$ cat src/rtl/axi_sram_slave_if.sv
// AXI4 slave-side channel bundle for the SRAM slave: AR, AW, W, B and R channels.
interface axi_sram_slave_if #(
  parameter int ID_BITS = 8
);
  logic [ID_BITS-1:0] ARID_S;
  logic [31:0]        ARADDR_S;
  logic [3:0]         ARLEN_S;
  logic [2:0]         ARSIZE_S;
  logic [1:0]         ARBURST_S;
  logic               ARVALID_S;
  logic               ARREADY_S;

  logic [ID_BITS-1:0] AWID_S;
  logic [31:0]        AWADDR_S;
  logic [3:0]         AWLEN_S;
  logic [2:0]         AWSIZE_S;
  logic [1:0]         AWBURST_S;
  logic               AWVALID_S;
  logic               AWREADY_S;

  logic [31:0]        WDATA_S;
  logic [3:0]         WSTRB_S;
  logic               WLAST_S;
  logic               WVALID_S;
  logic               WREADY_S;

  logic [ID_BITS-1:0] BID_S;
  logic [1:0]         BRESP_S;
  logic               BVALID_S;
  logic               BREADY_S;

  logic [ID_BITS-1:0] RID_S;
  logic [31:0]        RDATA_S;
  logic [1:0]         RRESP_S;
  logic               RLAST_S;
  logic               RVALID_S;
  logic               RREADY_S;

  modport master (
    output ARID_S, ARADDR_S, ARLEN_S, ARSIZE_S, ARBURST_S, ARVALID_S,
    input  ARREADY_S,
    output AWID_S, AWADDR_S, AWLEN_S, AWSIZE_S, AWBURST_S, AWVALID_S,
    input  AWREADY_S,
    output WDATA_S, WSTRB_S, WLAST_S, WVALID_S,
    input  WREADY_S,
    input  BID_S, BRESP_S, BVALID_S,
    output BREADY_S,
    input  RID_S, RDATA_S, RRESP_S, RLAST_S, RVALID_S,
    output RREADY_S
  );

  modport slave (
    input  ARID_S, ARADDR_S, ARLEN_S, ARSIZE_S, ARBURST_S, ARVALID_S,
    output ARREADY_S,
    input  AWID_S, AWADDR_S, AWLEN_S, AWSIZE_S, AWBURST_S, AWVALID_S,
    output AWREADY_S,
    input  WDATA_S, WSTRB_S, WLAST_S, WVALID_S,
    output WREADY_S,
    output BID_S, BRESP_S, BVALID_S,
    input  BREADY_S,
    output RID_S, RDATA_S, RRESP_S, RLAST_S, RVALID_S,
    input  RREADY_S
  );
endinterface

$ cat src/rtl/axi_sram_slave.sv
// AXI4 slave terminating one interconnect port onto a single-port synchronous
// SRAM. One transaction at a time, INCR/FIXED bursts, byte strobes, and
// round-robin arbitration between read and write address channels.
module axi_sram_slave #(
  parameter int ID_BITS   = 8,
  parameter int ADDR_BITS = 14
) (
  input  logic                 ACLK,
  input  logic                 ARESET,
  axi_sram_slave_if.slave      s_axi,
  output logic                 sram_cs,
  output logic [3:0]           sram_we,
  output logic [ADDR_BITS-1:0] sram_addr,
  output logic [31:0]          sram_wdata,
  input  logic [31:0]          sram_rdata
);

  typedef enum logic [2:0] {
    IDLE,
    RD_REQ,
    RD_DATA,
    WR_DATA,
    WR_RESP
  } state_t;

  state_t               r_state;
  logic                 r_lastWasWrite;
  logic                 r_fixed;
  logic                 r_err;
  logic [ID_BITS-1:0]   r_id;
  logic [ADDR_BITS-1:0] r_addr;
  logic [3:0]           r_len;
  logic [4:0]           r_beat;

  logic                 w_idle;
  logic                 w_grantRd;
  logic                 w_grantWr;
  logic                 w_rValid;
  logic                 w_wReady;
  logic                 w_bValid;
  logic                 w_wHs;
  logic                 w_inRange;
  logic                 w_lastBeat;
  logic                 w_sramWr;
  logic [ADDR_BITS-1:0] w_nextAddr;
  logic                 w_unused;

  // Arbitration and handshake decode; everything is forced quiet while reset is asserted
  always_comb begin
    w_idle     = (r_state == IDLE) && !ARESET;
    w_grantRd  = w_idle && s_axi.ARVALID_S && (!s_axi.AWVALID_S || r_lastWasWrite);
    w_grantWr  = w_idle && s_axi.AWVALID_S && (!s_axi.ARVALID_S || !r_lastWasWrite);
    w_rValid   = (r_state == RD_DATA) && !ARESET;
    w_wReady   = (r_state == WR_DATA) && !ARESET;
    w_bValid   = (r_state == WR_RESP) && !ARESET;
    w_wHs      = w_wReady && s_axi.WVALID_S;
    w_inRange  = r_beat <= {1'b0, r_len};
    w_lastBeat = r_beat == {1'b0, r_len};
    w_sramWr   = w_wHs && w_inRange;
    w_nextAddr = r_fixed ? r_addr : r_addr + {{(ADDR_BITS-1){1'b0}}, 1'b1};
  end

  // Bus-facing outputs and SRAM port, derived from the registered state
  always_comb begin
    s_axi.ARREADY_S = w_grantRd;
    s_axi.AWREADY_S = w_grantWr;
    s_axi.WREADY_S  = w_wReady;
    s_axi.BVALID_S  = w_bValid;
    s_axi.BID_S     = ARESET ? '0 : r_id;
    s_axi.BRESP_S   = (w_bValid && r_err) ? 2'b10 : 2'b00;
    s_axi.RVALID_S  = w_rValid;
    s_axi.RDATA_S   = w_rValid ? sram_rdata : 32'h0;
    s_axi.RID_S     = ARESET ? '0 : r_id;
    s_axi.RRESP_S   = 2'b00;
    s_axi.RLAST_S   = w_rValid && w_lastBeat;
    sram_cs         = ((r_state == RD_REQ) && !ARESET) || w_sramWr;
    sram_we         = w_sramWr ? s_axi.WSTRB_S : 4'b0000;
    sram_addr       = r_addr;
    sram_wdata      = s_axi.WDATA_S;
  end

  // Size is always treated as word and address bits outside the SRAM window are ignored
  assign w_unused = &{1'b0, s_axi.ARSIZE_S, s_axi.AWSIZE_S,
                      s_axi.ARADDR_S[31:ADDR_BITS+2], s_axi.ARADDR_S[1:0],
                      s_axi.AWADDR_S[31:ADDR_BITS+2], s_axi.AWADDR_S[1:0]};

  // Transaction FSM: latches the granted request, walks the burst and tracks write errors
  always_ff @(posedge ACLK) begin
    if (ARESET) begin
      r_state        <= IDLE;
      r_lastWasWrite <= 1'b1;
      r_fixed        <= 1'b0;
      r_err          <= 1'b0;
      r_id           <= '0;
      r_addr         <= '0;
      r_len          <= '0;
      r_beat         <= '0;
    end else begin
      case (r_state)
        IDLE: begin
          if (w_grantRd) begin
            r_id           <= s_axi.ARID_S;
            r_addr         <= s_axi.ARADDR_S[ADDR_BITS+1:2];
            r_len          <= s_axi.ARLEN_S;
            r_fixed        <= (s_axi.ARBURST_S == 2'b00);
            r_beat         <= '0;
            r_lastWasWrite <= 1'b0;
            r_state        <= RD_REQ;
          end else if (w_grantWr) begin
            r_id           <= s_axi.AWID_S;
            r_addr         <= s_axi.AWADDR_S[ADDR_BITS+1:2];
            r_len          <= s_axi.AWLEN_S;
            r_fixed        <= (s_axi.AWBURST_S == 2'b00);
            r_beat         <= '0;
            r_err          <= 1'b0;
            r_lastWasWrite <= 1'b1;
            r_state        <= WR_DATA;
          end
        end
        RD_REQ: begin
          r_state <= RD_DATA;
        end
        RD_DATA: begin
          if (s_axi.RREADY_S) begin
            if (w_lastBeat) begin
              r_state <= IDLE;
            end else begin
              r_beat  <= r_beat + 5'd1;
              r_addr  <= w_nextAddr;
              r_state <= RD_REQ;
            end
          end
        end
        WR_DATA: begin
          if (s_axi.WVALID_S) begin
            if (w_inRange) begin
              r_addr <= w_nextAddr;
            end
            if (!w_inRange || (s_axi.WLAST_S && !w_lastBeat)) begin
              r_err <= 1'b1;
            end
            if (r_beat != 5'd16) begin
              r_beat <= r_beat + 5'd1;
            end
            if (s_axi.WLAST_S) begin
              r_state <= WR_RESP;
            end
          end
        end
        WR_RESP: begin
          if (s_axi.BREADY_S) begin
            r_state <= IDLE;
          end
        end
        default: begin
          r_state <= IDLE;
        end
      endcase
    end
  end

endmodule

$ cat src/flat_wrapper.sv
// flat-port wrapper written by rule: the top's interface ports become plain ports
module axi_sram_slave_flat 
#(
  parameter int ID_BITS   = 8,
  parameter int ADDR_BITS = 14
)
  (ACLK, ARESET, sram_cs, sram_we, sram_addr, sram_wdata, sram_rdata, s_axi_ARID_S, s_axi_ARADDR_S, s_axi_ARLEN_S, s_axi_ARSIZE_S, s_axi_ARBURST_S, s_axi_ARVALID_S, s_axi_ARREADY_S, s_axi_AWID_S, s_axi_AWADDR_S, s_axi_AWLEN_S, s_axi_AWSIZE_S, s_axi_AWBURST_S, s_axi_AWVALID_S, s_axi_AWREADY_S, s_axi_WDATA_S, s_axi_WSTRB_S, s_axi_WLAST_S, s_axi_WVALID_S, s_axi_WREADY_S, s_axi_BID_S, s_axi_BRESP_S, s_axi_BVALID_S, s_axi_BREADY_S, s_axi_RID_S, s_axi_RDATA_S, s_axi_RRESP_S, s_axi_RLAST_S, s_axi_RVALID_S, s_axi_RREADY_S);
  axi_sram_slave_if #(.ID_BITS(ID_BITS)) s_axi_i ();
  input  logic ACLK;
  input  logic ARESET;
  output logic sram_cs;
  output logic [3:0] sram_we;
  output logic [ADDR_BITS-1:0] sram_addr;
  output logic [31:0] sram_wdata;
  input  logic [31:0] sram_rdata;
  input wire logic [$bits(s_axi_i.ARID_S)-1:0] s_axi_ARID_S;
  input wire logic [$bits(s_axi_i.ARADDR_S)-1:0] s_axi_ARADDR_S;
  input wire logic [$bits(s_axi_i.ARLEN_S)-1:0] s_axi_ARLEN_S;
  input wire logic [$bits(s_axi_i.ARSIZE_S)-1:0] s_axi_ARSIZE_S;
  input wire logic [$bits(s_axi_i.ARBURST_S)-1:0] s_axi_ARBURST_S;
  input wire logic [$bits(s_axi_i.ARVALID_S)-1:0] s_axi_ARVALID_S;
  output wire logic [$bits(s_axi_i.ARREADY_S)-1:0] s_axi_ARREADY_S;
  input wire logic [$bits(s_axi_i.AWID_S)-1:0] s_axi_AWID_S;
  input wire logic [$bits(s_axi_i.AWADDR_S)-1:0] s_axi_AWADDR_S;
  input wire logic [$bits(s_axi_i.AWLEN_S)-1:0] s_axi_AWLEN_S;
  input wire logic [$bits(s_axi_i.AWSIZE_S)-1:0] s_axi_AWSIZE_S;
  input wire logic [$bits(s_axi_i.AWBURST_S)-1:0] s_axi_AWBURST_S;
  input wire logic [$bits(s_axi_i.AWVALID_S)-1:0] s_axi_AWVALID_S;
  output wire logic [$bits(s_axi_i.AWREADY_S)-1:0] s_axi_AWREADY_S;
  input wire logic [$bits(s_axi_i.WDATA_S)-1:0] s_axi_WDATA_S;
  input wire logic [$bits(s_axi_i.WSTRB_S)-1:0] s_axi_WSTRB_S;
  input wire logic [$bits(s_axi_i.WLAST_S)-1:0] s_axi_WLAST_S;
  input wire logic [$bits(s_axi_i.WVALID_S)-1:0] s_axi_WVALID_S;
  output wire logic [$bits(s_axi_i.WREADY_S)-1:0] s_axi_WREADY_S;
  output wire logic [$bits(s_axi_i.BID_S)-1:0] s_axi_BID_S;
  output wire logic [$bits(s_axi_i.BRESP_S)-1:0] s_axi_BRESP_S;
  output wire logic [$bits(s_axi_i.BVALID_S)-1:0] s_axi_BVALID_S;
  input wire logic [$bits(s_axi_i.BREADY_S)-1:0] s_axi_BREADY_S;
  output wire logic [$bits(s_axi_i.RID_S)-1:0] s_axi_RID_S;
  output wire logic [$bits(s_axi_i.RDATA_S)-1:0] s_axi_RDATA_S;
  output wire logic [$bits(s_axi_i.RRESP_S)-1:0] s_axi_RRESP_S;
  output wire logic [$bits(s_axi_i.RLAST_S)-1:0] s_axi_RLAST_S;
  output wire logic [$bits(s_axi_i.RVALID_S)-1:0] s_axi_RVALID_S;
  input wire logic [$bits(s_axi_i.RREADY_S)-1:0] s_axi_RREADY_S;
  assign s_axi_i.ARID_S = s_axi_ARID_S;
  assign s_axi_i.ARADDR_S = s_axi_ARADDR_S;
  assign s_axi_i.ARLEN_S = s_axi_ARLEN_S;
  assign s_axi_i.ARSIZE_S = s_axi_ARSIZE_S;
  assign s_axi_i.ARBURST_S = s_axi_ARBURST_S;
  assign s_axi_i.ARVALID_S = s_axi_ARVALID_S;
  assign s_axi_ARREADY_S = s_axi_i.ARREADY_S;
  assign s_axi_i.AWID_S = s_axi_AWID_S;
  assign s_axi_i.AWADDR_S = s_axi_AWADDR_S;
  assign s_axi_i.AWLEN_S = s_axi_AWLEN_S;
  assign s_axi_i.AWSIZE_S = s_axi_AWSIZE_S;
  assign s_axi_i.AWBURST_S = s_axi_AWBURST_S;
  assign s_axi_i.AWVALID_S = s_axi_AWVALID_S;
  assign s_axi_AWREADY_S = s_axi_i.AWREADY_S;
  assign s_axi_i.WDATA_S = s_axi_WDATA_S;
  assign s_axi_i.WSTRB_S = s_axi_WSTRB_S;
  assign s_axi_i.WLAST_S = s_axi_WLAST_S;
  assign s_axi_i.WVALID_S = s_axi_WVALID_S;
  assign s_axi_WREADY_S = s_axi_i.WREADY_S;
  assign s_axi_BID_S = s_axi_i.BID_S;
  assign s_axi_BRESP_S = s_axi_i.BRESP_S;
  assign s_axi_BVALID_S = s_axi_i.BVALID_S;
  assign s_axi_i.BREADY_S = s_axi_BREADY_S;
  assign s_axi_RID_S = s_axi_i.RID_S;
  assign s_axi_RDATA_S = s_axi_i.RDATA_S;
  assign s_axi_RRESP_S = s_axi_i.RRESP_S;
  assign s_axi_RLAST_S = s_axi_i.RLAST_S;
  assign s_axi_RVALID_S = s_axi_i.RVALID_S;
  assign s_axi_i.RREADY_S = s_axi_RREADY_S;
  axi_sram_slave #(.ID_BITS(ID_BITS), .ADDR_BITS(ADDR_BITS)) u_core (.ACLK(ACLK), .ARESET(ARESET), .s_axi(s_axi_i), .sram_cs(sram_cs), .sram_we(sram_we), .sram_addr(sram_addr), .sram_wdata(sram_wdata), .sram_rdata(sram_rdata));
endmodule
$ cat config.mk
export PLATFORM = asap7
export DESIGN_NAME = axi_sram_slave_flat
export DESIGN_NICKNAME = d
export VERILOG_FILES = /design/src/rtl/axi_sram_slave_if.sv /design/src/rtl/axi_sram_slave.sv /design/src/flat_wrapper.sv
export SDC_FILE = /design/constraint.sdc
export NUM_CORES = 1
export LEC_CHECK = 0
export BUFFER_PORTS_ARGS = -buffer_cell BUFx2_ASAP7_75t_R
export CORE_MARGIN = 0.75
export CORE_UTILIZATION = 43
export CORNER = BC
export DETAILED_ROUTE_END_ITERATION = 8
export GPL_TIMING_DRIVEN = 0
export PLACE_DENSITY_LB_ADDON = 0.1
export SLEW_MARGIN = 30
export SYNTH_ARGS = -nofsm -noshare
export SYNTH_HDL_FRONTEND = slang
export SYNTH_SLANG_ARGS = --single-unit
$ cat constraint.sdc
# times in ps, capacitances in fF
create_clock -name ACLK -period 440 [get_ports ACLK]
set_input_delay 66 -clock ACLK [delete_from_list [all_inputs] [get_ports ACLK]]
set_output_delay 66 -clock ACLK [all_outputs]
set_load 2 [all_outputs]
$ cat asap7_excerpts/config.mk
# From asap7/config.mk (excerpt)
# A value set with ?= is a default, which the design's own settings replace.
export DONT_USE_CELLS          = *x1p*_ASAP7* *xp*_ASAP7*
export DONT_USE_CELLS          += SDF* ICG*
export IO_PLACER_H             ?= M4
export IO_PLACER_V             ?= M5
export PLACE_DENSITY ?= 0.60
export MIN_ROUTING_LAYER       ?= M2
export MIN_CLK_ROUTING_LAYER   ?= M4
export MAX_ROUTING_LAYER       ?= M7
$ cat asap7_excerpts/tech.lef
# From asap7/lef/asap7_tech_1x_201209.lef (excerpt)
LAYER M2
  TYPE ROUTING ;
  DIRECTION HORIZONTAL ;
  WIDTH 0.018 ;
  PITCH 0.045 0.036 ;
END M2
LAYER M3
  TYPE ROUTING ;
  DIRECTION VERTICAL ;
  PITCH 0.036 ;
  WIDTH 0.018 ;
END M3
LAYER M4
  TYPE ROUTING ;
  DIRECTION HORIZONTAL ;
  PITCH 0.048 ;
  WIDTH 0.024 ;
END M4
LAYER M5
  TYPE ROUTING ;
  DIRECTION VERTICAL ;
  PITCH 0.048 ;
  WIDTH 0.024 ;
END M5
LAYER M6
  TYPE ROUTING ;
  DIRECTION HORIZONTAL ;
  PITCH 0.064 ;
  WIDTH 0.032 ;
END M6
LAYER M7
  TYPE ROUTING ;
  DIRECTION VERTICAL ;
  PITCH 0.064 ;
  WIDTH 0.032 ;
  TYPE ROUTING ;
  DIRECTION VERTICAL ;
END M7
# From asap7/lef/asap7sc7p5t_28_R_1x_220121a.lef (excerpt)
SITE asap7sc7p5t
  CLASS CORE ;
  SIZE 0.054 BY 0.270 ;
END asap7sc7p5t
$ cat asap7_excerpts/setRC.tcl
# From asap7/setRC.tcl (excerpt)
# kohm/um and fF/um, for estimates until the routed wires are extracted.
set_layer_rc -layer M2 -resistance 4.62311E-02 -capacitance 1.84542E-01
set_layer_rc -layer M3 -resistance 3.63251E-02 -capacitance 1.53955E-01
set_layer_rc -layer M4 -resistance 2.03083E-02 -capacitance 1.89434E-01
set_layer_rc -layer M5 -resistance 1.93005E-02 -capacitance 1.71593E-01
set_layer_rc -layer M6 -resistance 1.18619E-02 -capacitance 1.76146E-01
set_layer_rc -layer M7 -resistance 1.25311E-02 -capacitance 1.47030E-01
set_wire_rc -signal -resistance 3.23151E-02 -capacitance 1.73323E-01
set_wire_rc -clock -resistance 5.13971E-02 -capacitance 1.44549E-01
$ cat asap7_excerpts/cells.lib
/* Excerpt of the cell library that the flow read, with its values unchanged. Cells: for some kinds
   of gate, the type with the most instances after synthesis of the first run. It also covers part
   of the worst setup path after synthesis of the first run. Some of that path's arcs have their
   delay table, with only the index points near the path's slews and loads. The other tables are
   samples, cut to their first index points. Units and nominal conditions, the same in each file,
   are given once. Other cells, attributes and tables are omitted. */
/* asap7/lib/NLDM/asap7sc7p5t_AO_RVT_FF_nldm_211120.lib.gz */
library (asap7sc7p5t_AO_RVT_FF_nldm_211120) {
  delay_model : table_lookup;
  capacitive_load_unit (1,ff);
  leakage_power_unit : "1pW";
  time_unit : "1ps";
  voltage_unit : "1V";
  nom_temperature : 0;
  nom_voltage : 0.77;
  operating_conditions (PVT_0P77V_0C) {
    process : 1;
    temperature : 0;
    voltage : 0.77;
  }
  cell (AO21x1_ASAP7_75t_R) {
    area : 0.08748;
    leakage_power () {
      value : 82.0151;
    }
    pin (Y) {
      direction : output;
      function : "(A1 * A2) + (B)";
    }
    pin (A1) {
      direction : input;
      capacitance : 0.620008;
    }
    pin (A2) {
      direction : input;
      capacitance : 0.634173;
    }
    pin (B) {
      direction : input;
      capacitance : 0.634463;
    }
  }
}
/* asap7/lib/NLDM/asap7sc7p5t_INVBUF_RVT_FF_nldm_220122.lib.gz */
library (asap7sc7p5t_INVBUF_RVT_FF_nldm_211120) {
  lu_table_template (delay_template_7x7_x1) {
    variable_1 : input_net_transition;
    variable_2 : total_output_net_capacitance;
  }
  power_lut_template (power_template_7x7_x1) {
    variable_1 : input_transition_time;
    variable_2 : total_output_net_capacitance;
  }
  cell (BUFx2_ASAP7_75t_R) {
    area : 0.0729;
    leakage_power () {
      value : 86.9786;
    }
    pin (Y) {
      direction : output;
      function : "A";
      timing () {
        related_pin : "A";
        timing_sense : positive_unate;
        timing_type : combinational;
        cell_rise (delay_template_7x7_x1) {
          index_1 ("5, 10, 20");
          index_2 ("5.76, 11.52");
          values ( \
            "19.2469, 27.0069", \
            "20.7855, 28.5441", \
            "23.4934, 31.2509" \
          );
        }
      }
      internal_power () {
        related_pin : "A";
        rise_power (power_template_7x7_x1) {
          index_1 ("5, 10, 20");
          index_2 ("1.44, 2.88, 5.76");
          values ( \
            "0.225307, 0.235589, 0.246502", \
            "0.218563, 0.227516, 0.237905", \
            "0.212837, 0.219092, 0.224657" \
          );
        }
      }
    }
    pin (A) {
      direction : input;
      capacitance : 0.577042;
    }
  }
  cell (INVx1_ASAP7_75t_R) {
    area : 0.04374;
    pin (Y) {
      direction : output;
      function : "!A";
      timing () {
        related_pin : "A";
        timing_sense : negative_unate;
        timing_type : combinational;
        cell_fall (delay_template_7x7_x1) {
          index_1 ("20, 40, 80");
          index_2 ("2.88, 5.76");
          values ( \
            "14.3589, 21.2492", \
            "18.6943, 27.2499", \
            "24.021, 35.6269" \
          );
        }
      }
    }
    pin (A) {
      direction : input;
      capacitance : 0.683716;
    }
  }
}
/* asap7/lib/NLDM/asap7sc7p5t_SIMPLE_RVT_FF_nldm_211120.lib.gz */
library (asap7sc7p5t_SIMPLE_RVT_FF_nldm_250407) {
  lu_table_template (delay_template_7x7) {
    variable_1 : input_net_transition;
    variable_2 : total_output_net_capacitance;
  }
  cell (AND2x2_ASAP7_75t_R) {
    area : 0.08748;
    cell_leakage_power : 91.3895;
    leakage_power () {
      value : 91.3895;
    }
    pin (Y) {
      direction : output;
      function : "(A * B)";
    }
    pin (A) {
      direction : input;
      capacitance : 0.565527;
    }
    pin (B) {
      direction : input;
      capacitance : 0.577011;
    }
  }
  cell (AND4x1_ASAP7_75t_R) {
    area : 0.10206;
    pin (Y) {
      direction : output;
      function : "(A * B * C * D)";
      timing () {
        related_pin : "B";
        timing_sense : positive_unate;
        timing_type : combinational;
        cell_rise (delay_template_7x7) {
          index_1 ("20, 40, 80");
          index_2 ("0.72, 1.44, 2.88, 5.76");
          values ( \
            "23.2168, 26.0965, 30.9288, 39.3194", \
            "26.3191, 29.2817, 34.2178, 42.7747", \
            "30.9595, 33.9873, 38.9708, 47.5331" \
          );
        }
      }
    }
    pin (A) {
      direction : input;
      capacitance : 0.65759;
    }
    pin (B) {
      direction : input;
      capacitance : 0.613859;
    }
    pin (C) {
      direction : input;
      capacitance : 0.612111;
    }
    pin (D) {
      direction : input;
      capacitance : 0.630056;
    }
  }
  cell (NOR2x1_ASAP7_75t_R) {
    area : 0.08748;
    pin (Y) {
      direction : output;
      function : "(!A * !B)";
      timing () {
        related_pin : "B";
        timing_sense : negative_unate;
        timing_type : combinational;
        cell_rise (delay_template_7x7) {
          index_1 ("10, 20");
          index_2 ("1.44, 2.88");
          values ( \
            "9.4301, 13.2457", \
            "11.9025, 16.3684" \
          );
        }
      }
    }
    pin (A) {
      direction : input;
      capacitance : 1.08944;
    }
    pin (B) {
      direction : input;
      capacitance : 1.10419;
    }
  }
  cell (OR3x1_ASAP7_75t_R) {
    area : 0.08748;
    pin (Y) {
      direction : output;
      function : "(A) + (B) + (C)";
      timing () {
        related_pin : "C";
        timing_sense : positive_unate;
        timing_type : combinational;
        cell_fall (delay_template_7x7) {
          index_1 ("10, 20, 40");
          index_2 ("1.44, 2.88, 5.76");
          values ( \
            "23.1986, 27.4568, 34.8433", \
            "24.8895, 29.1497, 36.5426", \
            "27.5249, 31.9081, 39.4055" \
          );
        }
      }
    }
    pin (A) {
      direction : input;
      capacitance : 0.653695;
    }
    pin (B) {
      direction : input;
      capacitance : 0.613187;
    }
    pin (C) {
      direction : input;
      capacitance : 0.646268;
    }
  }
}
/* asap7/lib/NLDM/asap7sc7p5t_SEQ_RVT_FF_nldm_220123.lib */
library (asap7sc7p5t_SEQ_RVT_FF_nldm_220123) {
  lu_table_template (delay_template_7x7) {
    variable_1 : input_net_transition;
    variable_2 : total_output_net_capacitance;
  }
  power_lut_template (passive_power_template_7x1) {
    variable_1 : input_transition_time;
  }
  cell (DFFHQNx1_ASAP7_75t_R) {
    area : 0.2916;
    leakage_power () {
      value : 150.698;
    }
    pin (QN) {
      direction : output;
      function : "IQN";
      timing () {
        related_pin : "CLK";
        timing_sense : non_unate;
        timing_type : rising_edge;
        cell_rise (delay_template_7x7) {
          index_1 ("5, 10");
          index_2 ("0.72, 1.44, 2.88, 5.76");
          values ( \
            "33.7549, 37.0862, 42.5329, 51.6495", \
            "35.3278, 38.6193, 44.0722, 53.2093" \
          );
        }
      }
    }
    pin (CLK) {
      direction : input;
      capacitance : 0.52201;
      internal_power () {
        when : "(!D * !QN)";
        fall_power (passive_power_template_7x1) {
          index_1 ("5, 10");
          values ( \
            "0.729938, 0.724046" \
          );
        }
      }
    }
    pin (D) {
      direction : input;
      capacitance : 0.62135;
    }
    ff (IQN,IQNN) {
      clocked_on : "CLK";
      next_state : "!D";
    }
  }
}
The excerpt's cells in the synthesized netlist of the first run --
Cells by type:
- BUFx2 | count 71, total area 5.176 um^2
- AND2x2 | count 41, total area 3.587 um^2
- AO21x1 | count 38, total area 3.324 um^2
- DFFHQNx1 | count 37, total area 10.789 um^2
- INVx1 | count 36, total area 1.575 um^2
- NOR2x1 | count 17, total area 1.487 um^2
- OR3x1 | count 17, total area 1.487 um^2
- AND4x1 | count 5, total area 0.510 um^2
- types not in the excerpt (28) | count 167, total area 18.094 um^2
- total | count 429, total area 46.029 um^2

Worst setup path after synthesis of the first run, arc by arc --
OpenSTA, ideal clock, no wires.
Launch: path kind flip-flop to output port, clock arrival at the launching flip-flop 0.0 ps
Arc by arc:
- DFFHQNx1 | timing arc CLK->QN, edges rise->rise, input slew 0.0 ps, output load 1.65 fF, arc delay 36.4 ps, output arrival 36.4 ps
- BUFx2 | timing arc A->Y, edges rise->rise, input slew 18.6 ps, output load 6.21 fF, arc delay 23.7 ps, output arrival 60.1 ps
- INVx1 | timing arc A->Y, edges rise->fall, input slew 21.4 ps, output load 3.19 fF, arc delay 15.4 ps, output arrival 75.5 ps
- OR3x1 | timing arc C->Y, edges fall->fall, input slew 19.9 ps, output load 2.89 fF, arc delay 29.2 ps, output arrival 104.7 ps
- NOR2x1 | timing arc B->Y, edges fall->rise, input slew 19.0 ps, output load 2.61 fF, arc delay 15.3 ps, output arrival 119.9 ps
- AND4x1 | timing arc B->Y, edges rise->rise, input slew 20.8 ps, output load 2.87 fF, arc delay 31.0 ps, output arrival 151.0 ps
- OR2x2 | timing arc A->Y, edges rise->rise, input slew 23.0 ps, output load 2.00 fF, arc delay 20.3 ps, output arrival 171.3 ps
End of the path: data arrival time 171.3 ps, data required time 374.0 ps, slack 202.7 ps

==> summary.txt, run 1 <==
Clock network
  – Post-CTS Repair Setup Buffers: 0
  – CTS Hold Bufs: 0
  – Clock root buffer: BUFx2
  – CTS HTree Levels: 2
  – Inserted Clock Buffers: 5
  – Clock sinks: 37
  – Clk buf depth: 2
  – Post-CTS sizing: 0
  – CTS tree: done
  – Worst-path clk slew: 28 ps
  – Clock Latency Late Sink: 40 ps

Pwr
  – Power Density: 14,540 nW/um^2
  – Max VDD drop: 6.552 mV
  – Internal power: 0.0005379 W
  – Switch share: 0.4221
  – Design Power: 0.0009308 W
  – Seq pwr share: 0.250
  – Clock share of power: 0.088
  – Static Leak: 41.21 nW
  – Comb pwr share: 0.662
  – Switching pwr: 0.0003929 W

Global route
  – GR Util All Layers: 0.1092
  – Pin count of the biggest net entering global routing: 13
  – Vias in the first global route: 4,632
  – Global-route wire length before repair: 2015 um
  – GRT overflow: 0

Place
  – Final HPWL DP: 1102 um
  – Pre-CTS setup slack: 168.3 ps
  – GP Congestion: 0.6185
  – Placed Cells: 712
  – IO Port Bufs: 205

Setup path
  – Reg-to-reg critical path startpoint: u_core.r_beat[1]
  – Worst reg-to-reg path cell count: 9
  – Setup crit end kind: primary output
  – Crit start category: register
  – Reg2Reg Setup Slack: 186 ps
  – CP Class: reg2out
  – WP data required: 374 ps
  – Worst Setup SP: u_core.r_state[2]
  – Worst Path Arrival: 245 ps
  – Crit path max fanout: 10

Synthesis
  – Area leader, netlist: DFFHQNx1
  – Yosys Warn Count: 1
  – Synth top area share: 0.2344
  – Syn Inst Count: 429
  – Post-Syn Area: 46.03 um^2
  – Post-synthesis sequential area ratio: 0.2344
  – Syn_area_per_cell: 0.1073 um^2
  – Area contributors post-synth: DFFHQNx1 23%, BUFx2 11%, AND2x2 7.8%
  – Post-synth cell types: 36
  – Flops & latches, synth: 37

Timing
  – Final WS setup: 129.3 ps
  – Clock Skews: 3.304 ps
  – Hold Vio Cnt, Final: 0
  – Slew Viols, Final: 0
  – Setup violations, final: 0
  – RSZ-0062 raised after global routing: no
  – Slew HR: 0.8586
  – Minimum clock period: 310.7 ps
  – Period utilisation layout: 0.7062
  – Setup total negative slack: 0 ps
  – Fmax: 3218 MHz
  – Worst-margin pin slew: 45.25 ps

Hold path
  – Hold path depth: 1
  – Hold crit path type: reg2reg
  – Hold Path Origin: u_core.r_err

Finish
  – Non-Filler Instances: 720
  – Layout cell share with drive strength beyond 1: 0.6025
  – Fillers: 648
  – Final #Nets: 817
  – Register area: 10.79 um^2
  – Most common cell after layout, fill and taps aside: BUFx2
  – Multi-input logic area: 28.01 um^2
  – Most frequent cells in the layout: 281 x BUFx2, 41 x AND2x2, 38 x AO21x1
  – Antenna Cells: 0
  – Area growth from synthesis to layout: 39.09%

Route
  – Drt wl/cell: 1.836 um
  – Initial DRT Pass Iterations: 4
  – DRC: 0
  – M4 wire len: 198 um
  – M2 wire length: 442 um
  – Via count: 4,733
  – Vias per cell: 6.574
  – 1st-iter DRT viols: 94
  – Detail Route Antenna Nets: 0
  – WL final: 1322 um
  – Top sig layer: M5
  – WL M3: 575 um

Floorplan
  – Die Width: 11.85 um
  – Site Rows: 38
  – I/O Pins: 283
  – Core Area: 105.8 um^2
  – Initial Util: 0.4350
  – DIE AREA: 140.3 um^2
  – Die height: 11.85 um

Run
  – Max_cap viols: 0

Run status
  – Status: finished clean
## flip-flops by register name (all words and copies together) (netlist names)
signal	cells
u_core.r_beat	5
u_core.r_err	1
u_core.r_fixed	1
u_core.r_id	8
u_core.r_lastWasWrite	1
u_core.r_len	4
u_core.r_state	3
u_core.sram_addr	14
## stage by stage
step,hold WS [ps],cell area [um^2],util
2_1_floorplan,38.39,46.12,-
3_3_place_gp,39.87,63.28,0.5980
3_5_place_dp,40.85,63.28,0.5980
4_1_cts,42.24,64.02,0.6050
5_1_grt,44.27,64.02,0.6050
6_report,43.18,64.02,0.6050
## power by group through the flow
stage                     combinational (W)  sequential, W  clock [W]
after global placement             0.000610       0.000237          0
after CTS                          0.000615       0.000232  0.0000816
after floorplan                    0.000492       0.000234          0
final                              0.000616       0.000233  0.0000818
after global routing               0.000643       0.000236  0.0000846
after detailed placement           0.000613       0.000238          0
## layout make-up
cell class | count | area share
multi-input combinational | 280 | 0.4375
timing repair buffer | 205 | 0.2334
sequential | 37 | 0.1685
buffer | 74 | 0.08677
tap | 76 | 0.03462
inverter | 37 | 0.02551
clock buffer | 6 | 0.009337
clock inverter | 2 | 0.002277
tie | 3 | 0.002050
## path summary, 6_finish.rpt
check	endpoint
max	s_axi_RDATA_S[3]
min	u_core.r_err
max reg2reg	u_core.sram_addr[4]
min reg2reg	u_core.r_err
## per-layer routing
layer | GRT usage | vias up
M1 | - | 1863
M2 | 0.2268 | 2302
M3 | 0.2141 | 426
M4 | 0.05352 | 142
M5 | 0.04162 | 0
M6 | 0 | 0
M7 | 0 | -
## Yosys cell counts, drive strengths merged
cell type,instances
NOR3,1
OR4,4
AOI22,4
AO221,6
TIELO,1
OR3,19
OA33,1
INV,37
XOR2,1
OR5,3
OA21,15
AND3,35
DFFHQN,37
NAND2,25
AND5,1
NOR2,17
AOI211,2
XNOR2,4
AND4,5
AO22,3
AND2,41
OA211,29
AO21,39
BUF,74
OAI21,12
AOI21,6
AO32,3
OR2,4
## kinds of logic (layout without fill, tap and decap cells)
group | after synthesis | count (layout) | synth area share
xor+xnor | 5 | 5 | 0.01742
other cells | 1 | 3 | 0.0009503
buf+inv | 111 | 324 | 0.1562
simple gates | 155 | 155 | 0.3057
compound gates | 120 | 120 | 0.2854
flops | 37 | 37 | 0.2344
## critical path: stages (launching register included)
cell      delay, ps
DFFHQNx1         44
BUFx2            26
INVx1            18
OR3x1            31
NOR2x1           22
BUFx2            27
AND2x2           18
BUFx2            15
(Power assumes the default switching activity.)
==> run 2: changes to the inputs <==
--- a/config.mk
+++ b/config.mk
@@ -5,6 +5,7 @@
 export SDC_FILE = /design/constraint.sdc
 export NUM_CORES = 1
 export LEC_CHECK = 0
+export ABC_AREA = 1
 export BUFFER_PORTS_ARGS = -buffer_cell BUFx2_ASAP7_75t_R
 export CORE_MARGIN = 0.75
 export CORE_UTILIZATION = 43
==> constraint.sdc (replaced) <==
# times in ps, capacitances in fF
create_clock -name ACLK -period 320 [get_ports ACLK]
set_input_delay 48 -clock ACLK [delete_from_list [all_inputs] [get_ports ACLK]]
set_output_delay 48 -clock ACLK [all_outputs]
set_load 2 [all_outputs]
==> run 2 against run 1 <==
  * Critical endpoint is now s_axi_ARREADY_S
  * Critical path depth stayed put
  * Synthesized cell count is 17% higher
  * Largest power group unchanged
  * Highest routed layer unchanged
  * Power is 56% higher
  * Design area increased by 15%
==> summary.txt, run 2 <==
Global route
  – Pin count of the biggest net entering global routing: 14 (+1)
  – GRT overflow: 0 (unchanged)
  – Global-route wire length before repair: 2156 um (+7.0%)
  – GR Util All Layers: 0.09927 (-0.009948)
  – Vias in the first global route: 4,716 (+1.8%)

Pwr
  – Switch share: 0.4897 (+0.06763)
  – Comb pwr share: 0.696 (+0.034)
  – Design Power: 0.001457 W (+56%)
  – Max VDD drop: 6.281 mV (-4.1%)
  – Switching pwr: 0.0007133 W (+82%)
  – Power Density: 19,750 nW/um^2 (+36%)
  – Static Leak: 46.80 nW (+14%)
  – Internal power: 0.0007432 W (+38%)
  – Clock share of power: 0.078 (-0.010)
  – Seq pwr share: 0.227 (-0.023)

Run
  – Max_cap viols: 0 (unchanged)

Finish
  – Fillers: 683 (+5.4%)
  – Area growth from synthesis to layout: 32.75%
  – Antenna Cells: 0 (unchanged)
  – Most common cell after layout, fill and taps aside: BUFx2
  – Final Core Density: 0.5876 (-0.01741)
  – Layout cell share with drive strength beyond 1: 0.5299 (-0.07258)
  – Final #Nets: 892 (+9.2%)
  – Largest register FFs: 14 (unchanged)
  – Most frequent cells in the layout: 259 x BUFx2, 54 x NAND2x1, 54 x AND2x2

Timing
  – Hold Vio Cnt, Final: 0 (unchanged)
  – Setup total negative slack: 0 ps (unchanged)
  – Fmax: 3266 MHz
  – Setup violations, final: 0 (unchanged)
  – Clock Skews: 2.576 ps (-0.7277 ps)
  – RSZ-0062 raised after global routing: no
  – Slew HR: 0.7923 (-0.06625)
  – Period utilisation layout: 0.9570
  – Worst-margin pin slew: 66.45 ps (+21.20 ps)
  – Slew Viols, Final: 0 (unchanged)
  – WHS: 27.53 ps (-15.66 ps)
  – Minimum clock period: 306.2 ps

Setup path
  – WP data required: 272 ps (-102 ps)
  – WP buf/inv: 5 (+1)
  – Crit path max fanout: 10 (unchanged)
  – Top delay family on crit path: buffers and inverters
  – Top cell by count, worst path: BUFx3
  – Worst Path Arrival: 258 ps (+14 ps)
  – CP peak stage delay: 60 ps (+15 ps)
  – Setup crit end kind: primary output
  – CP Class: reg2out
  – Crit start category: register
  – Slowest cell on the critical path: DFFHQNx1
  – CP cell instances: INVx4 -> NOR3x2 -> NAND3x2 -> INVx1 -> BUFx3 -> BUFx3 -> BUFx2

Synthesis
  – Post-synth cell types: 36 (unchanged)
  – Commonest cells in the netlist: 54 x AND2x2, 54 x BUFx2, 54 x NAND2x1
  – Syn_area_per_cell: 0.1102 um^2 (+2.8%)
  – Yosys Warn Count: 1 (unchanged)
  – Syn Inst Count: 504 (+17%)
  – Post-synthesis sequential area ratio: 0.1942 (-0.04022)
  – Async SR Flop Fraction: 0 (unchanged)
  – Area leader, netlist: DFFHQNx1
  – Post-synth top flop: DFFHQNx1
  – Post-Syn Area: 55.56 um^2 (+21%)
  – Area contributors post-synth: DFFHQNx1 19%, OAI21x1 10%, AOI21x1 9.4%
  – Flops & latches, synth: 37 (unchanged)
  – Synth top area share: 0.1942 (-0.04022)

Route
  – DRC: 0 (unchanged)
  – Via count: 4,893 (+3.4%)
  – Detail Route Antenna Nets: 0 (unchanged)
  – Initial DRT Pass Iterations: 4 (unchanged)
  – Vias per cell: 6.109 (-7.1%)
  – Drt wl/cell: 1.692 um (-7.9%)
  – 1st-iter DRT viols: 48 (-49%)
  – WL final: 1355 um (+2.5%)

Run status
  – Status: finished clean

Clock network
  – Post-CTS sizing: 0 (unchanged)
  – Clock Latency Late Sink: 43 ps (+3 ps)
  – CTS Hold Bufs: 0 (unchanged)
  – Worst-path clk slew: 19 ps (-9 ps)
  – Post-CTS Repair Setup Buffers: 0 (unchanged)
  – Clk buf depth: 2 (unchanged)
  – Clock sinks: 37 (unchanged)
  – CTS tree: done
  – CTS HTree Levels: 2 (unchanged)
  – Clock root buffer: BUFx4
  – Inserted Clock Buffers: 5 (unchanged)

Floorplan
  – Core Area: 125.5 um^2 (+19%)
  – DIE AREA: 165.6 um^2 (+18%)
  – Initial Util: 0.4426 (+0.007655)
  – Die height: 12.87 um (+8.6%)
  – I/O Pins: 283 (unchanged)
  – Site Rows: 41 (+7.9%)
  – Die Width: 12.87 um (+8.6%)

Place
  – Final HPWL DP: 1173 um (+6.5%)
  – GP Congestion: 0.5731 (-7.3%)
  – IO Port Bufs: 205 (unchanged)

Hold path
  – Hold crit path type: in2reg
run 2: path summary, 6_finish.rpt:
| check | from | to | slack [ps] | cells past startpoint |
|---|---|---|---|---|
| min | s_axi_BREADY_S | u_core.r_state[2] | 28 | 3 |
| min reg2reg | u_core.r_err | u_core.r_err | 36 | 1 |
| max | u_core.r_state[0] | s_axi_ARREADY_S | 14 | 7 |
| max reg2reg | u_core.r_state[0] | u_core.r_beat[3] | 72 | 9 |
run 2: layout make-up:
type                    instances  area (um^2)  share of cell area
multi-input cells             346        36.33              0.4926
flip-flops and latches         37        10.79              0.1463
tie cells                       3       0.1312            0.001779
repair buffers                205        14.94              0.2026
plain buffers                  67        5.934             0.08045
clock inverters                 3       0.2624            0.003558
inverters                      53        2.464             0.03341
clock buffers                   5       0.5103            0.006918
well taps                      82        2.391             0.03242
run 2: worst min-delay path, cell delays in order:
cell	delay, ps
BUFx2	11
OR4x1	15
AOI21x1	8
run 2: per-stage QoR:
step	cell area (um^2)	std cells	worst slack [ps]
5_1_grt	73.76	801	1.926
3_3_place_gp	72.99	793	54.74
6_report	73.76	801	13.77
4_1_cts	73.76	801	14.40
3_5_place_dp	72.99	793	53.78
2_1_floorplan	55.65	506	95.53
run 2: cell families after synthesis:
kind of cell | synth area share
xor gates and xnor gates | 0.01732
DFF | 0.1942
other | 0.0007872
buffers and inverters | 0.1511
and+or+nand+nor | 0.3495
AOI/OAI and AO/OA | 0.2871
run 2: layer usage:
| metal | vias up | GRT usage | wire (um) |
|---|---|---|---|
| M7 | - | 0 | 0 |
| M5 | 0 | 0.02641 | 77 |
| M3 | 397 | 0.1903 | 560 |
| M1 | 2010 | - | - |
| M6 | 0 | 0 | 0 |
| M2 | 2379 | 0.2254 | 536 |
| M4 | 107 | 0.04422 | 181 |
run 2: power by group through the flow:
stage	sequential [W]	clock, W	combinational (W)
3_5_place_dp	0.000338	0	0.00102
6_report	0.000330	0.000113	0.00101
2_1_floorplan	0.000333	0	0.000840
3_3_place_gp	0.000337	0	0.00101
5_1_grt	0.000334	0.000120	0.00106
4_1_cts	0.000331	0.000115	0.00102
==> run 3: changes to the inputs <==
--- a/config.mk
+++ b/config.mk
@@ -5,15 +5,14 @@
 export SDC_FILE = /design/constraint.sdc
 export NUM_CORES = 1
 export LEC_CHECK = 0
-export ABC_AREA = 1
+export ABC_AREA = 0
 export BUFFER_PORTS_ARGS = -buffer_cell BUFx2_ASAP7_75t_R
-export CORE_MARGIN = 0.75
-export CORE_UTILIZATION = 43
+export CORE_UTILIZATION = 42
 export CORNER = BC
 export DETAILED_ROUTE_END_ITERATION = 8
 export GPL_TIMING_DRIVEN = 0
 export PLACE_DENSITY_LB_ADDON = 0.1
-export SLEW_MARGIN = 30
+export SLEW_MARGIN = 15
 export SYNTH_ARGS = -nofsm -noshare
 export SYNTH_HDL_FRONTEND = slang
 export SYNTH_SLANG_ARGS = --single-unit
==> run 3 against run 2 <==
  * Routed wire length grew 4.7%
  * Flip-flop and latch count did not move
  * Count of clock-buffer cells in the layout grew 2
  * Critical path depth did not move
  * Sequential power decreased by 3%
  * First-iteration DRC count grew 83%
  * Non-clock buffer count rose by 7
  * Combinational power decreased by 16%
==> summary.txt, run 3 (synthesis results as in run 1) <==
Global route
  – GR Util All Layers: 0.1068 (+0.007514)
  – Vias in the first global route: 4,611 (-2.2%)
  – Pin count of the biggest net entering global routing: 13 (-1)
  – Global-route wire length before repair: 2161 um (+0.23%)
  – GRT overflow: 0 (unchanged)

Floorplan
  – Site Rows: 38 (-7.3%)
  – Core Area: 106.9 um^2 (-15%)
  – Die height: 12.47 um (-3.1%)
  – Initial Util: 0.4305 (-0.01216)
  – DIE AREA: 155.5 um^2 (-6.1%)
  – I/O Pins: 283 (unchanged)
  – Die Width: 12.47 um (-3.1%)

Setup path
  – Slowest cell on the critical path: DFFHQNx1
  – CP cell instances: BUFx2 -> INVx1 -> OR3x1 -> NOR2x1 -> BUFx2 -> AND2x2 -> BUFx2
  – WP buf/inv: 4 (-1)
  – WP data required: 272 ps (about the same)
  – Crit start category: register
  – CP Class: reg2out
  – Crit path max fanout: 10 (unchanged)
  – Top cell by count, worst path: BUFx2
  – CP peak stage delay: 44 ps (-16 ps)
  – Top delay family on crit path: buffers and inverters
  – Worst Path Arrival: 241 ps (-17 ps)
  – Setup crit end kind: primary output

Place
  – IO Port Bufs: 205 (unchanged)
  – Placed Cells: 712 (-10%)
  – Final HPWL DP: 1196 um (+2.0%)
  – GP Congestion: 0.5809 (+1.4%)

Timing
  – Setup violations, final: 0 (unchanged)
  – Fmax: 3460 MHz (+6.0%)
  – Hold Vio Cnt, Final: 0 (unchanged)
  – Clock Skews: 4.985 ps (+2.409 ps)
  – RSZ-0062 raised after global routing: no
  – Slew Viols, Final: 0 (unchanged)
  – Minimum clock period: 289.0 ps (-17.21 ps)
  – WHS: 36.75 ps (+9.220 ps)
  – Worst-margin pin slew: 45.32 ps (-21.13 ps)
  – Period utilisation layout: 0.9032 (-0.05377)
  – Slew HR: 0.8584 (+0.06604)
  – Setup total negative slack: 0 ps (unchanged)

Clock network
  – CTS Hold Bufs: 0 (unchanged)
  – Inserted Clock Buffers: 5 (unchanged)
  – Clock Latency Late Sink: 41 ps (-2 ps)
  – Post-CTS Repair Setup Buffers: 0 (unchanged)
  – Post-CTS sizing: 0 (unchanged)
  – Clock root buffer: BUFx2
  – Clk buf depth: 2 (unchanged)
  – CTS HTree Levels: 2 (unchanged)
  – CTS tree: done
  – Clock sinks: 37 (unchanged)
  – Worst-path clk slew: 28 ps (+9 ps)

Pwr
  – Seq pwr share: 0.244 (+0.017)
  – Power Density: 20,360 nW/um^2 (+3.1%)
  – Internal power: 0.0007657 W (+3.0%)
  – Switch share: 0.4149 (-0.07484)
  – Design Power: 0.001309 W (-10%)
  – Static Leak: 41.48 nW (-11%)
  – Clock share of power: 0.106 (+0.028)
  – Switching pwr: 0.0005430 W (-24%)
  – Max VDD drop: 9.630 mV (+53%)
  – Comb pwr share: 0.649 (-0.047)

Finish
  – Final #Nets: 817 (-8.4%)
  – Most frequent cells in the layout: 281 x BUFx2, 41 x AND2x2, 38 x AO21x1
  – Non-Filler Instances: 720 (-10%)
  – Area growth from synthesis to layout: 39.63%
  – Largest register FFs: 14 (unchanged)
  – Layout cell share with drive strength beyond 1: 0.6025 (+0.07258)
  – Antenna Cells: 0 (unchanged)
  – Most common cell after layout, fill and taps aside: BUFx2

Run status
  – Status: finished clean

Run
  – Max_cap viols: 0 (unchanged)

Route
  – Detail Route Antenna Nets: 0 (unchanged)
  – Vias per cell: 6.547 (+7.2%)
  – WL final: 1419 um (+4.7%)
  – 1st-iter DRT viols: 88 (+83%)
  – Initial DRT Pass Iterations: 4 (unchanged)
  – Via count: 4,714 (-3.7%)
  – DRC: 0 (unchanged)
  – Drt wl/cell: 1.971 um (+17%)

Hold path
  – Hold crit path type: in2reg
-- run 3: changes by cell type in the layout (fill, tap and decap cells not counted), moves of 9 or more --
cell,before,now
OA211x2,0,29
OAI21x1,50,12
OR3x1,1,17
NOR2x1,46,17
AND2x2,54,41
NAND2x1,54,25
BUFx2,259,281
INVx1,45,36
AO21x1,21,38
AND3x1,7,33
NAND3x1,9,0
AOI21x1,45,6
-- run 3: worst min-delay path: stages --
cell,delay [ps]
BUFx2,13
NAND2x1,8
AO221x1,16
INVx1,5
-- run 3: power by group through the flow --
stage / clock network (W) / logic, W / registers (W)
4_1_cts: 0.000139 / 0.000850 / 0.000320
3_5_place_dp: 0 / 0.000847 / 0.000328
6_report: 0.000139 / 0.000849 / 0.000320
3_3_place_gp: 0 / 0.000841 / 0.000327
2_1_floorplan: 0 / 0.000677 / 0.000321
5_1_grt: 0.000144 / 0.000886 / 0.000324
-- run 3: area by class of cell --
cell class              count  area, um^2
plain buffers              74       5.555
multi-input cells         280       28.01
flip-flops and latches     37       10.79
well taps                  76       2.216
clock inverters             1     0.07290
repair buffers            205       14.94
clock buffers               7      0.9185
fillers                   662       42.66
tie cells                   3      0.1312
inverters                  37       1.633
-- run 3: stage by stage --
stage	instance area, um^2	util	setup WS (ps)
after floorplan	46.12	-	84.99
after global placement	63.28	0.5918	70.88
after detailed placement	63.28	0.5918	68.49
after CTS	64.27	0.6010	31.17
after global routing	64.27	0.6010	18.73
final	64.27	0.6010	30.98
-- run 3: final timing paths --
kind | depth (start not counted) | startpoint | end | slack [ps]
worst min-delay path | 4 | s_axi_WLAST_S | u_core.r_state[2] | 37
worst min register to register | 1 | u_core.r_err | u_core.r_err | 42
worst max-delay path | 7 | u_core.r_state[2] | s_axi_RDATA_S[10] | 31
worst max register to register | 9 | u_core.r_beat[1] | u_core.sram_addr[4] | 67
-- run 3: metal layers --
layer,vias to the layer above,global-route usage,routed length (um)
M1,1863,-,-
M4,142,0.04503,207
M7,-,0,0
M5,0,0.04575,134
M6,0,0,0
M3,408,0.2061,618
M2,2301,0.2278,459
